$ cat src/rtl/hash_msg_chainer.sv
// Byte-stream front end for the 32-bit hash core: packs bytes into 4-byte blocks, pads, chains IVs.
// Define HASH_CHAIN_LEN_EN to append the message length byte to the final block.
module hash_msg_chainer (
    input  logic            clk,
    input  logic            rst_n,
    input  logic            in_valid,
    output logic            in_ready,
    input  logic [7:0]      in_data,
    input  logic            in_last,
    input  logic [0:3][7:0] iv_init,
    output logic            core_start,
    output logic [0:3][7:0] core_m,
    output logic [0:3][7:0] core_iv,
    input  logic [0:3][7:0] core_d,
    input  logic            core_done,
    output logic            dig_valid,
    input  logic            dig_ready,
    output logic [0:3][7:0] dig,
    output logic            busy
);

    typedef enum logic [1:0] {COLLECT, START, WAIT, OUT} state_t;

    state_t          r_state, w_state_nxt;
    logic [0:3][7:0] r_m, r_iv, r_dig;
    logic [1:0]      r_bcnt;
    logic [7:0]      r_len;
    logic            r_final, r_pad_pend, r_pad80, r_inmsg;
    logic [7:0]      w_len_nxt;
    logic [7:0]      w_pad_len;
    logic [31:0]     w_k;
    logic            w_accept;

    assign core_m    = r_m;
    assign core_iv   = r_iv;
    assign dig       = r_dig;
    assign w_accept  = in_valid && (r_state == COLLECT);
    assign w_len_nxt = r_inmsg ? r_len + 8'd1 : 8'd1;
    assign w_k       = 32'(r_bcnt);
    assign busy      = !((r_state == COLLECT) && (r_bcnt == 2'd0) && !r_inmsg);
`ifdef HASH_CHAIN_LEN_EN
    assign w_pad_len = r_len;
`else
    assign w_pad_len = 8'h00;
`endif

    always_ff @(posedge clk or negedge rst_n) begin
        if (!rst_n) r_state <= COLLECT;
        else        r_state <= w_state_nxt;
    end

    always_comb begin
        w_state_nxt = r_state;
        in_ready    = 1'b0;
        core_start  = 1'b0;
        dig_valid   = 1'b0;
        case (r_state)
            COLLECT: begin
                in_ready = 1'b1;
                if (in_valid && (in_last || r_bcnt == 2'd3)) w_state_nxt = START;
            end
            START: begin
                core_start  = 1'b1;
                w_state_nxt = WAIT;
            end
            WAIT: begin
                if (core_done) begin
                    if (r_final)         w_state_nxt = OUT;
                    else if (r_pad_pend) w_state_nxt = START;
                    else                 w_state_nxt = COLLECT;
                end
            end
            OUT: begin
                dig_valid = 1'b1;
                if (dig_ready) w_state_nxt = COLLECT;
            end
            default: w_state_nxt = COLLECT;
        endcase
    end

    always_ff @(posedge clk or negedge rst_n) begin
        if (!rst_n) begin
            r_m        <= '0;
            r_iv       <= '0;
            r_dig      <= '0;
            r_bcnt     <= '0;
            r_len      <= '0;
            r_final    <= 1'b0;
            r_pad_pend <= 1'b0;
            r_pad80    <= 1'b0;
            r_inmsg    <= 1'b0;
        end else begin
            case (r_state)
                COLLECT: if (w_accept) begin
                    if (!r_inmsg) r_iv <= iv_init;
                    r_inmsg <= 1'b1;
                    r_len   <= w_len_nxt;
                    r_bcnt  <= r_bcnt + 2'd1;
                    r_final    <= 1'b0;
                    r_pad_pend <= 1'b0;
                    if (in_last) begin
                        // 10* fill of the tail bytes; length byte (if enabled) overrides byte 3 afterwards
                        for (int unsigned j = 0; j < 4; j++)
                            if (j > w_k) r_m[j[1:0]] <= (j == w_k + 32'd1) ? 8'h80 : 8'h00;
`ifdef HASH_CHAIN_LEN_EN
                        if (r_bcnt <= 2'd1) begin
                            r_m[3]  <= w_len_nxt;
                            r_final <= 1'b1;
                        end else if (r_bcnt == 2'd2) begin
                            r_m[3]     <= 8'h80;
                            r_pad_pend <= 1'b1;
                            r_pad80    <= 1'b0;
                        end else begin
                            r_pad_pend <= 1'b1;
                            r_pad80    <= 1'b1;
                        end
`else
                        if (r_bcnt != 2'd3) begin
                            r_final <= 1'b1;
                        end else begin
                            r_pad_pend <= 1'b1;
                            r_pad80    <= 1'b1;
                        end
`endif
                    end
                    r_m[r_bcnt] <= in_data;
                end
                WAIT: if (core_done) begin
                    if (r_final) begin
                        r_dig <= core_d;
                    end else if (r_pad_pend) begin
                        r_iv       <= core_d;
                        r_m        <= {(r_pad80 ? 8'h80 : 8'h00), 8'h00, 8'h00, w_pad_len};
                        r_pad_pend <= 1'b0;
                        r_final    <= 1'b1;
                    end else begin
                        r_iv   <= core_d;
                        r_bcnt <= '0;
                    end
                end
                OUT: if (dig_ready) begin
                    r_len   <= '0;
                    r_bcnt  <= '0;
                    r_inmsg <= 1'b0;
                    r_final <= 1'b0;
                end
                default: ;
            endcase
        end
    end

endmodule

$ cat config.mk
export PLATFORM = ihp-sg13g2
export DESIGN_NAME = hash_msg_chainer
export DESIGN_NICKNAME = d
export VERILOG_FILES = /design/src/rtl/hash_msg_chainer.sv
export SDC_FILE = /design/constraint.sdc
export NUM_CORES = 1
export LEC_CHECK = 0
export BUFFER_PORTS_ARGS = -buffer_cell sg13g2_buf_2
export CORE_MARGIN = 20
export CORE_UTILIZATION = 30
export CTS_CLUSTER_SIZE = 8
export DETAILED_ROUTE_END_ITERATION = 10
export PLACE_DENSITY = 0.5
export SYNTH_ARGS = -nofsm -noshare
export SYNTH_HDL_FRONTEND = slang
export SYNTH_SLANG_ARGS = --single-unit
$ cat constraint.sdc
create_clock -name clk -period 2.2 [get_ports clk]
set_input_delay 0.44 -clock clk [delete_from_list [all_inputs] [get_ports clk]]
set_output_delay 0.44 -clock clk [all_outputs]
set_load 0.03 [all_outputs]
# Word level (Yosys, flattened, before mapping)
# Cells that the tools add are included.
# totals
reg_bits	104
inputBits	78
output_inout_bits	100
word_cells	118
# classes
addsub	2
magnitude_cmp	5
eq_ne	16
n_mux	53
n_bitwise	2
reduce_logical	22
# ops
operator	n
$mux 32	8
$pmux 32 s2	2
$mux 24	3
$mux 8	8
$bwmux 32	1
$eq 1x32->1 const A	1
$eq 2x32->1 const A	1
$mux 1	17
$demux 8 s2	1
$mux 2	8
$ne 2x2->1 const B	8
$reduce_and 4->1	3
$reduce_and 5->1	2
$reduce_and 3->1	3
$pmux 2 s4	1
$eq 2x2->1 const B	3
$pmux 2 s3	1
$reduce_and 6->1	1
$logic_and 1x1->1	5
$gt 2x2->1 const A	2
$logic_not 2->1	2
$pmux 1 s2	2
$reduce_bool 2->1	2
$add 2x1->3 const B	1
other kinds (13)	14

# Logic depth before layout (Yosys ltp)
# Gate-level depths: netlist of run 1.
# depth
ltp_word	10
depth_mapped	7
depth_no_buf	4

# Worst setup path after synthesis of run 1
# No wires, ideal clock.
# synth_path
path_type	flip-flop to output port
startpoint	register r_state[0]
endpoint	output port busy
arrival_time_ns	1.094
t_required_ns	1.760
path_slack_ns	0.666
path_stages_with_launch	6
path_buffers	3
path_cell_list	dfrbpq_1 -> buf_8 -> buf_1 -> buf_2 -> nor2_1 -> nand3b_1
# synth_via
elab_chain_len	4
# synth_rtl
element	line	rtl
from (decl)	24	state_t r_state, w_state_nxt;
from (signal assigned)	49	else r_state <= w_state_nxt;
$logic_not 2->1	40	assign busy = !((r_state == COLLECT) && (r_bcnt == 2'd0) && !r_inmsg);
$logic_and 1x1->1 (2 in series)	40	
$logic_not 1->1	40	
to (decl)	19	output logic busy
# No other way between the ends.

# Worst setup path in the final report of run 1
# layout_path
startpoint	register r_state[1]
endpoint	output port busy
# Same word-level chain as after synthesis.

==> results.sh, run 1 <==
export IMPL_status="complete, but fails checks"
export IMPL_violations="max-fanout violations"
export IMPL_ys_types=31
export IMPL_clkSinkCount=104
export IMPL_synthesis_area_um2=8918
export IMPL_postCtsSetupBuffers=0
export IMPL_holdPathStages=2
export IMPL_holdCritStartpoint="r_inmsg$_DFFE_PN0P_"
export IMPL_insertion_delay_ps=300
export IMPL_arrival_ps=1200
export IMPL_final_area_um2=11160
export IMPL_rsz0062_at_grt="false"
export IMPL_finClkSkew_ps=13.69
export IMPL_finalCritPeriodShare_pct=74.40
export IMPL_fp_dieW_um=212.4
export IMPL_cp_start_kind="flop"
export IMPL_n_fill_cell=1740
export IMPL_initial_utilization_pct=31.20
export IMPL_drtAntennaViolNets=0
export IMPL_grt_pass1_vias=4015
export IMPL_crit_fanout=8
export IMPL_routedWlPerCell_um=34.45
export IMPL_grt_max_degree=17
export IMPL_tritoncts="built"
export IMPL_dieArea_um2=45120
export IMPL_clk_pin_slew_ps=30
export IMPL_place_area_um2=10360
export IMPL_totalWireLength_um=20710
export IMPL_grt_pass1_wl_um=30110
export IMPL_slew_limit_headroom_pct=84.99
export IMPL_critPathCaptureType="primary output"
export IMPL_setup_viol=0
export IMPL_p_leak_uw=1.169
export IMPL_fin_tns_setup_ps=0
export IMPL_worst_r2r_endpoint="core_m[11]$_DFFE_PN0P_"
export IMPL_maxCapViolCount=0
export IMPL_worst_pin_slew_ps=376.4
export IMPL_drt_metal2_wl_um=9610
export IMPL_num_tap_cells=0
export IMPL_max_freq_mhz=610.9
export IMPL_wl_metal4_um=207
export IMPL_numCtsBuffers=17
export IMPL_drv_fanout=1
export IMPL_die_h_um=212.4
export IMPL_finalHoldWorstSlack_ps=307.2
export IMPL_yosysSeqAreaShare_pct=57.13
export IMPL_track_usage_pct=6.096
export IMPL_first_iter_violations=112
export IMPL_cts_resized=0
export IMPL_fin_nets=673
export IMPL_dp_hpwl_um=16910
export IMPL_antenna_found_initial=0
export IMPL_power_uw=8974
export IMPL_vias_per_cell=5.950
export IMPL_diodes=0
export IMPL_cts_buffer_depth=2
export IMPL_syn_avg_cell_area_um2=23.22
export IMPL_coreArea_um2=28580
export IMPL_cts_hold_buf=0
export IMPL_drc=0
export IMPL_synth_seq_cells=104
export IMPL_hold_violations=0
export IMPL_drv_slew=0
export IMPL_powerDensity_nw_per_um2=804.4
export IMPL_vdd_ir_drop_worst_v=0.007741
export IMPL_timing_rr_start="r_state[1]$_DFFE_PN0P_"
export IMPL_port_buffers=177
export IMPL_cp_required_ps=1760
export IMPL_num_io_pins=178
export IMPL_drive_above_1_share_pct=33.94
export IMPL_dr_pass1_iters=4
export IMPL_r2r_cells=7
export IMPL_globalplace_congestion=0.5662
export IMPL_synthCells=384
export IMPL_pre_cts_ws_ps=628.9
export IMPL_holdPathEnd="r_inmsg$_DFFE_PN0P_"
export IMPL_syn_nets=462
export IMPL_worst_slack_ps=563.1
export IMPL_area_delta_synth_final_pct=25.11
export IMPL_htreeDepth=4
export IMPL_critPathKind="flop to primary output"
export IMPL_rows=44
export IMPL_via_count=3576
export IMPL_min_path_type="flop to flop"
export IMPL_r2r_slack_ps=740
export IMPL_grt_ovfl_total=0
export IMPL_wl_metal3_um=10890
export IMPL_cts_root_buf="buf_8"
export IMPL_period_needed_ps=1637
export IMPL_ys_warnings_count=1
-- state kept, by name, summed over array words and instances, names as in the netlist --
signal and cells:
core_iv 32, r_state 2, r_bcnt 2, core_m 32
r_inmsg 1, r_final 1, r_pad80 1, dig 32
r_pad_pend 1
-- placed cells by master, fill, tap and decap left out, types with 5 or more instances in the layout --
master	instances
dfrbpq_1	104
and2_1	11
buf_2	178
a21o_1	32
nand3_1	7
nor2_1	7
nor3_1	11
a21oi_1	6
nand2_1	12
a22oi_1	5
buf_1	46
nor2b_1	5
nor4_1	15
nand2b_1	6
o21ai_1	8
mux2_1	100
inv_1	13
buf_16	16
-- stage by stage --
stage,util (%),std cells
floorplan,-,384
CTS,39.04,601
detailed placement,36.26,576
global placement,36.26,576
finish,39.04,601
global route,39.04,601
-- layout make-up --
| cell class | count | area, µm² | share of cell area [%] |
|---|---|---|---|
| flip-flops and latches | 104 | 5095 | 45.67 |
| clock buffers | 17 | 749.3 | 6.717 |
| multi-input cells | 242 | 3286 | 29.45 |
| clock inverters | 8 | 43.55 | 0.3903 |
| repair buffers | 224 | 1949 | 17.47 |
| inverters | 6 | 34.47 | 0.3090 |
-- logic make-up after synthesis --
group | after synthesis | synth area share, %
DFF | 104 | 57.13
muxes | 100 | 20.35
and+or+nand+nor | 89 | 9.583
AOI/OAI and AO/OA | 53 | 6.916
buffers and inverters | 38 | 6.023
-- cells in the mapped netlist, drive strengths merged --
library cell	count	share of area (%)
a21o	32	4.6
a21oi	7	0.77
a221oi	1	0.16
a22oi	5	0.61
and2	11	1.1
and3	2	0.28
buf	32	5.6
dfrbpq	104	57
inv	6	0.39
mux2	100	20
nand2	12	0.98
nand2b	9	1.1
nand3	7	0.71
nand3b	1	0.14
nor2	8	0.69
nor2b	7	0.79
nor3	12	1.3
nor4	15	1.8
o21ai	8	0.81
or2	2	0.20
or3	3	0.43
-- report_power, final --
part	switching [µW]	internal, µW
Sequential	309	3810
Combinational	1810	1390
Clock	566	1100
-- worst max-delay path by stage --
stage	start	endpoint	cells past startpoint
CTS	r_state[1]$_DFFE_PN0P_	busy	5
global route	r_state[1]$_DFFE_PN0P_	busy	5
detailed placement	core_done	core_m[13]$_DFFE_PN0P_	7
finish	r_state[1]$_DFFE_PN0P_	busy	5
global placement	core_done	core_m[11]$_DFFE_PN0P_	7
floorplan	r_state[0]$_DFFE_PN0P_	busy	5
-- worst max-delay path, cell delays in order (launching register included) --
cell	delay (ps)
dfrbpq_1	200
buf_1	160
buf_1	180
nor2_1	120
nand3b_1	110
buf_2	130
-- layer usage --
layer | global-route usage [%] | share of wire, % | vias to the layer above
Metal5 | 0 | 0 | -
Metal4 | 0 | 1.0 | 0
Metal3 | 11.42 | 53 | 27
Metal2 | 13.08 | 46 | 1674
Metal1 | - | - | 1875
(Power assumes the default switching activity.)
==> run 2, diff against run 1 <==
--- a/config.mk
+++ b/config.mk
@@ -5,6 +5,7 @@
 export SDC_FILE = /design/constraint.sdc
 export NUM_CORES = 1
 export LEC_CHECK = 0
+export ABC_AREA = 1
 export BUFFER_PORTS_ARGS = -buffer_cell sg13g2_buf_2
 export CORE_MARGIN = 20
 export CORE_UTILIZATION = 30
==> constraint.sdc (replaced) <==
create_clock -name clk -period 1.7 [get_ports clk]
set_input_delay 0.34 -clock clk [delete_from_list [all_inputs] [get_ports clk]]
set_output_delay 0.34 -clock clk [all_outputs]
set_load 0.03 [all_outputs]
==> run 2 against run 1 <==
  * Combinational power increased by 20%
  * Non-clock buffer count grew 25
  * The run still ends with max-fanout violations unresolved
  * Hold slack worse by 81 ps
  * Critical path depth decreased by 2
  * Utilization is 0.51 points lower
  * Cell area up 1.5%
  * Sequential share of layout area is 0.67 points lower
  * Critical endpoint unchanged
==> results.sh, run 2 <==
export IMPL_clk_pin_slew_ps=30
export IMPL_synth_common_cells="137 x nand2_1, 104 x dfrbpq_1, 72 x o21ai_1"
export IMPL_r2r_cells=8
export IMPL_die_h_um=213.1
export IMPL_drv_fanout=1
export IMPL_via_count=4255
export IMPL_ys_warnings_count=1
export IMPL_fin_tns_setup_ps=0
export IMPL_num_tap_cells=0
export IMPL_area_delta_synth_final_pct=25.95
export IMPL_first_iter_violations=167
export IMPL_cp_start_kind="flop"
export IMPL_yosys_area_top_type="dfrbpq_1"
export IMPL_synth_area_leaders="dfrbpq_1 57%, nand2_1 11%, o21ai_1 7.3%, nand3_1 5.0%, buf_8 3.4%"
export IMPL_port_buffers=177
export IMPL_most_common_layout_cells="186 x buf_2, 137 x nand2_1, 104 x dfrbpq_1"
export IMPL_totalWireLength_um=22060
export IMPL_dr_pass1_iters=4
export IMPL_cp_required_ps=1360
export IMPL_wl_metal4_um=150
export IMPL_syn_nets=616
export IMPL_synth_most_common_cell="nand2_1"
export IMPL_r2r_slack_ps=320
export IMPL_setup_viol=0
export IMPL_synthesis_area_um2=8990
export IMPL_antenna_found_initial=0
export IMPL_min_path_type="input pin to flop"
export IMPL_dieArea_um2=45420
export IMPL_vias_per_cell=5.455
export IMPL_drc=0
export IMPL_n_fill_cell=1903
export IMPL_finalHoldWorstSlack_ps=225.9
export IMPL_ys_dominant_reg_cell="dfrbpq_1"
export IMPL_slew_limit_headroom_pct=88.58
export IMPL_p_leak_uw=1.192
export IMPL_clkSinkCount=104
export IMPL_initial_utilization_pct=30.59
export IMPL_violations="max-fanout violations"
export IMPL_worst_pin_slew_ps=286.4
export IMPL_num_io_pins=178
export IMPL_routedWlPerCell_um=28.28
export IMPL_coreArea_um2=29390
export IMPL_holdPathStages=3
export IMPL_cts_hold_buf=0
export IMPL_power_uw=11300
export IMPL_rsz0062_at_grt="false"
export IMPL_max_freq_mhz=707.2
export IMPL_finClkSkew_ps=5.970
export IMPL_tritoncts="built"
export IMPL_fp_dieW_um=213.1
export IMPL_place_area_um2=10530
export IMPL_postCtsSetupBuffers=0
export IMPL_globalplace_congestion=0.5765
export IMPL_drv_slew=0
export IMPL_syn_avg_cell_area_um2=16.71
export IMPL_synth_seq_cells=104
export IMPL_critPathKind="flop to primary output"
export IMPL_grt_max_degree=17
export IMPL_powerDensity_nw_per_um2=997.9
export IMPL_yosysSeqAreaShare_pct=56.67
export IMPL_finalCritPeriodShare_pct=83.18
export IMPL_insertion_delay_ps=310
export IMPL_fin_cells=780
export IMPL_final_area_um2=11320
export IMPL_register_area_um2=5095
export IMPL_rows=45
export IMPL_cts_root_buf="buf_8"
export IMPL_multi_input_area_um2=3019
export IMPL_cts_resized=0
export IMPL_dp_hpwl_um=18280
export IMPL_arrival_ps=1070
export IMPL_synthCells=538
export IMPL_grt_ovfl_total=0
export IMPL_wl_metal3_um=10810
export IMPL_status="complete, but fails checks"
export IMPL_crit_fanout=6
export IMPL_hold_violations=0
export IMPL_maxCapViolCount=0
export IMPL_track_usage_pct=6.550
export IMPL_htreeDepth=4
export IMPL_placed_cells=755
export IMPL_numCtsBuffers=17
export IMPL_ys_types=23
export IMPL_grt_pass1_vias=4600
export IMPL_period_needed_ps=1414
export IMPL_cts_buffer_depth=2
export IMPL_drtAntennaViolNets=0
export IMPL_drt_metal2_wl_um=11100
export IMPL_drive_above_1_share_pct=28.21
export IMPL_fin_nets=852
export IMPL_grt_pass1_wl_um=32770
export IMPL_critPathCaptureType="primary output"
export IMPL_final_common_cell="buf_2"
export IMPL_yosys_area_top_type_share_pct=56.67
export IMPL_diodes=0
export IMPL_vdd_ir_drop_worst_v=0.01196
## run 2: changes by cell type in the layout (fill, tap and decap cells not counted), sizes merged, moves of 3 or more
cell,before,now
a21o,32,1
nand2,12,141
buf,241,266
a21oi,7,28
a22oi,5,0
and2,11,0
nor3,12,5
nand3,7,50
or3,3,0
nor4,15,0
o21ai,8,72
nor2,8,37
mux2,100,6
inv,14,53
## run 2: worst max-delay path: stages, from the launching register on
cell and delay, ps:
dfrbpq_1 220, nor2_1 260, nand3b_1 150, buf_2 140
## run 2: worst paths after layout
kind	from	endpoint
max	r_bcnt[0]$_DFFE_PN0P_	busy
min	core_d[24]	dig[24]$_DFFE_PN0P_
max reg2reg	r_state[1]$_DFFE_PN0P_	core_iv[3]$_DFFE_PN0P_
min reg2reg	core_m[22]$_DFFE_PN0P_	core_m[22]$_DFFE_PN0P_
max in group asynchronous	rst_n	core_iv[8]$_DFFE_PN0P_
min in group asynchronous	rst_n	core_m[30]$_DFFE_PN0P_
## run 2: cell families (layout without fill, tap and decap cells)
logic type	count (synthesis)	in the layout	share of synthesized area, %
compound gates	101	101	10.29
buf+inv	77	319	9.748
flops	104	104	56.67
mux	6	6	1.211
simple gates	250	250	22.08
## run 2: area by class of cell
type / count / area share (%)
clock buffers: 17 / 6.618
clock inverters: 8 / 0.3846
inverters: 45 / 2.275
multi-input cells: 357 / 26.66
flip-flops and latches: 104 / 44.99
repair buffers: 249 / 19.07
## run 2: power by group
group	switching, µW	internal, µW
combinational	2560	1270
clock	719	1420
sequential	446	4880
total	3720	7580
## run 2: routing by layer
| layer | vias to the layer above | GRT usage [%] | part of all wire (%) |
|---|---|---|---|
| Metal3 | 31 | 11.24 | 49 |
| Metal1 | 2299 | - | - |
| Metal2 | 1925 | 15.39 | 50 |
| Metal5 | - | 0 | 0 |
| Metal4 | 0 | 0 | 0.68 |
## run 2: per-stage QoR
stage,util [%],setup slack [ps]
finish,38.52,285.9
global route,38.52,184.1
CTS,38.52,265.2
detailed placement,35.83,234.6
global placement,35.83,291.7
floorplan,-,643.8
==> run 3, diff against run 2 <==
--- a/config.mk
+++ b/config.mk
@@ -5,13 +5,13 @@
 export SDC_FILE = /design/constraint.sdc
 export NUM_CORES = 1
 export LEC_CHECK = 0
-export ABC_AREA = 1
+export ABC_AREA = 0
 export BUFFER_PORTS_ARGS = -buffer_cell sg13g2_buf_2
 export CORE_MARGIN = 20
 export CORE_UTILIZATION = 30
 export CTS_CLUSTER_SIZE = 8
 export DETAILED_ROUTE_END_ITERATION = 10
-export PLACE_DENSITY = 0.5
+export PLACE_DENSITY = 0.52
 export SYNTH_ARGS = -nofsm -noshare
 export SYNTH_HDL_FRONTEND = slang
 export SYNTH_SLANG_ARGS = --single-unit
==> constraint.sdc (replaced) <==
create_clock -name clk -period 1.3 [get_ports clk]
set_input_delay 0.26 -clock clk [delete_from_list [all_inputs] [get_ports clk]]
set_output_delay 0.26 -clock clk [all_outputs]
set_load 0.03 [all_outputs]
==> run 3 against run 2 <==
  * Register-to-register slack worse by 190 ps
  * Critical path type unchanged
  * The flow still finishes with violations (max-fanout violations)
  * Non-clock buffer count is 17 lower
  * Sequential power is 32% higher
  * Critical path depth stayed put
  * Utilization is 1.5 points higher
  * First-iteration DRC count is 24% lower
  * Sequential cell count stayed put
  * Setup slack worse by 230 ps
  * Count of clock-buffer cells in the layout stayed put
  * Clock skew is 3.5 ps higher
==> results.sh, run 3 (same netlist as run 1, synthesis figures left out) <==
export IMPL_antenna_found_initial=0
export IMPL_vias_per_cell=6.044
export IMPL_status="complete, but fails checks"
export IMPL_wl_metal4_um=188
export IMPL_grt_ovfl_total=0
export IMPL_max_freq_mhz=802.3
export IMPL_crit_fanout=8
export IMPL_drtAntennaViolNets=0
export IMPL_numCtsBuffers=17
export IMPL_clk_pin_slew_ps=30
export IMPL_final_common_cell="buf_2"
export IMPL_drv_fanout=1
export IMPL_critPathCaptureType="primary output"
export IMPL_num_io_pins=178
export IMPL_drv_slew=0
export IMPL_finalHoldWorstSlack_ps=156.8
export IMPL_grt_max_degree=17
export IMPL_rsz0062_at_grt="false"
export IMPL_htreeDepth=4
export IMPL_maxCapViolCount=0
export IMPL_violations="max-fanout violations"
export IMPL_drc=0
export IMPL_placed_cells=582
export IMPL_critPathKind="flop to primary output"
export IMPL_cp_start_kind="flop"
export IMPL_dp_hpwl_um=17460
export IMPL_fin_cells=609
export IMPL_grt_pass1_wl_um=31660
export IMPL_final_area_um2=11440
export IMPL_period_needed_ps=1246
export IMPL_cts_root_buf="buf_8"
export IMPL_totalWireLength_um=21470
export IMPL_setup_viol=0
export IMPL_rows=44
export IMPL_vdd_ir_drop_worst_v=0.01013
export IMPL_drt_metal2_wl_um=10250
export IMPL_wl_metal3_um=11030
export IMPL_dr_pass1_iters=4
export IMPL_diodes=0
export IMPL_pre_cts_ws_ps=17.84
export IMPL_cts_buffer_depth=2
export IMPL_cp_required_ps=1040
export IMPL_most_common_layout_cells="191 x buf_2, 103 x dfrbpq_1, 100 x mux2_1"
export IMPL_p_leak_uw=1.155
export IMPL_min_path_type="input pin to flop"
export IMPL_place_area_um2=10620
export IMPL_fp_dieW_um=212.4
export IMPL_clkSinkCount=104
export IMPL_track_usage_pct=6.360
export IMPL_cts_hold_buf=0
export IMPL_num_tap_cells=0
export IMPL_powerDensity_nw_per_um2=1362
export IMPL_tritoncts="built"
export IMPL_finalCritPeriodShare_pct=95.88
export IMPL_insertion_delay_ps=300
export IMPL_hold_violations=0
export IMPL_slew_limit_headroom_pct=87.70
export IMPL_worst_pin_slew_ps=308.4
export IMPL_initial_utilization_pct=31.20
export IMPL_port_buffers=177
export IMPL_worst_slack_ps=53.54
export IMPL_routedWlPerCell_um=35.25
export IMPL_coreArea_um2=28580
export IMPL_arrival_ps=990
export IMPL_area_delta_synth_final_pct=28.24
export IMPL_globalplace_congestion=0.5982
export IMPL_via_count=3681
export IMPL_dieArea_um2=45120
export IMPL_finClkSkew_ps=9.481
export IMPL_die_h_um=212.4
export IMPL_fin_nets=681
export IMPL_drive_above_1_share_pct=38.26
export IMPL_fin_tns_setup_ps=0
export IMPL_grt_pass1_vias=4181
export IMPL_first_iter_violations=127
## run 3: report_power, final
part / internal [µW] / switching, µW
Sequential: 6440 / 555
Clock: 1860 / 972
Combinational: 2620 / 3120
Total: 10900 / 4650
## run 3: path summary, 6_finish.rpt
check                                        from                       to  slack (ps)  depth (start not counted)
max reg2reg                r_state[0]$_DFFE_PN0P_  core_iv[12]$_DFFE_PN0P_         130                          5
max in group asynchronous                   rst_n   core_m[15]$_DFFE_PN0P_         630                          3
min reg2reg                core_m[27]$_DFFE_PN0P_   core_m[27]$_DFFE_PN0P_         310                          1
min in group asynchronous                   rst_n  core_iv[26]$_DFFE_PN0P_         280                          2
min                                    core_d[30]      dig[30]$_DFFE_PN0P_         160                          2
max                        r_state[0]$_DFFE_PN0P_               core_start          50                          3
## run 3: critical path, stage by stage, from the launching register on
cell and delay (ps):
dfrbpq_1 270, buf_1 170, nor2b_1 120, buf_2 130
## run 3: repair_timing
action                     CTS  global route
setup endpoints to repair    3             1
gates cloned                 0             0
resized for setup            4             1
setup buffers                0             2
## run 3: layout make-up
cell class              count  area [µm²]
clock buffers              17       749.3
clock inverters             8       43.55
fillers                  1752       17140
inverters                   6       34.47
multi-input cells         242        3290
flip-flops and latches    104        5097
repair buffers            232        2223
## run 3: per-stage QoR
stage / util [%] / total power, µW
after floorplan: - / 10830
after global placement: 37.14 / 12790
after detailed placement: 37.14 / 12810
after CTS: 39.94 / 15740
after global routing: 40.01 / 16300
final: 40.01 / 15570
## run 3: routing by layer
| metal | GRT usage (%) | part of all wire (%) | vias to the layer above |
|---|---|---|---|
| Metal1 | - | - | 1900 |
| Metal3 | 11.39 | 51 | 24 |
| Metal4 | 0 | 0.88 | 0 |
| Metal2 | 14.32 | 48 | 1757 |
| Metal5 | 0 | 0 | - |
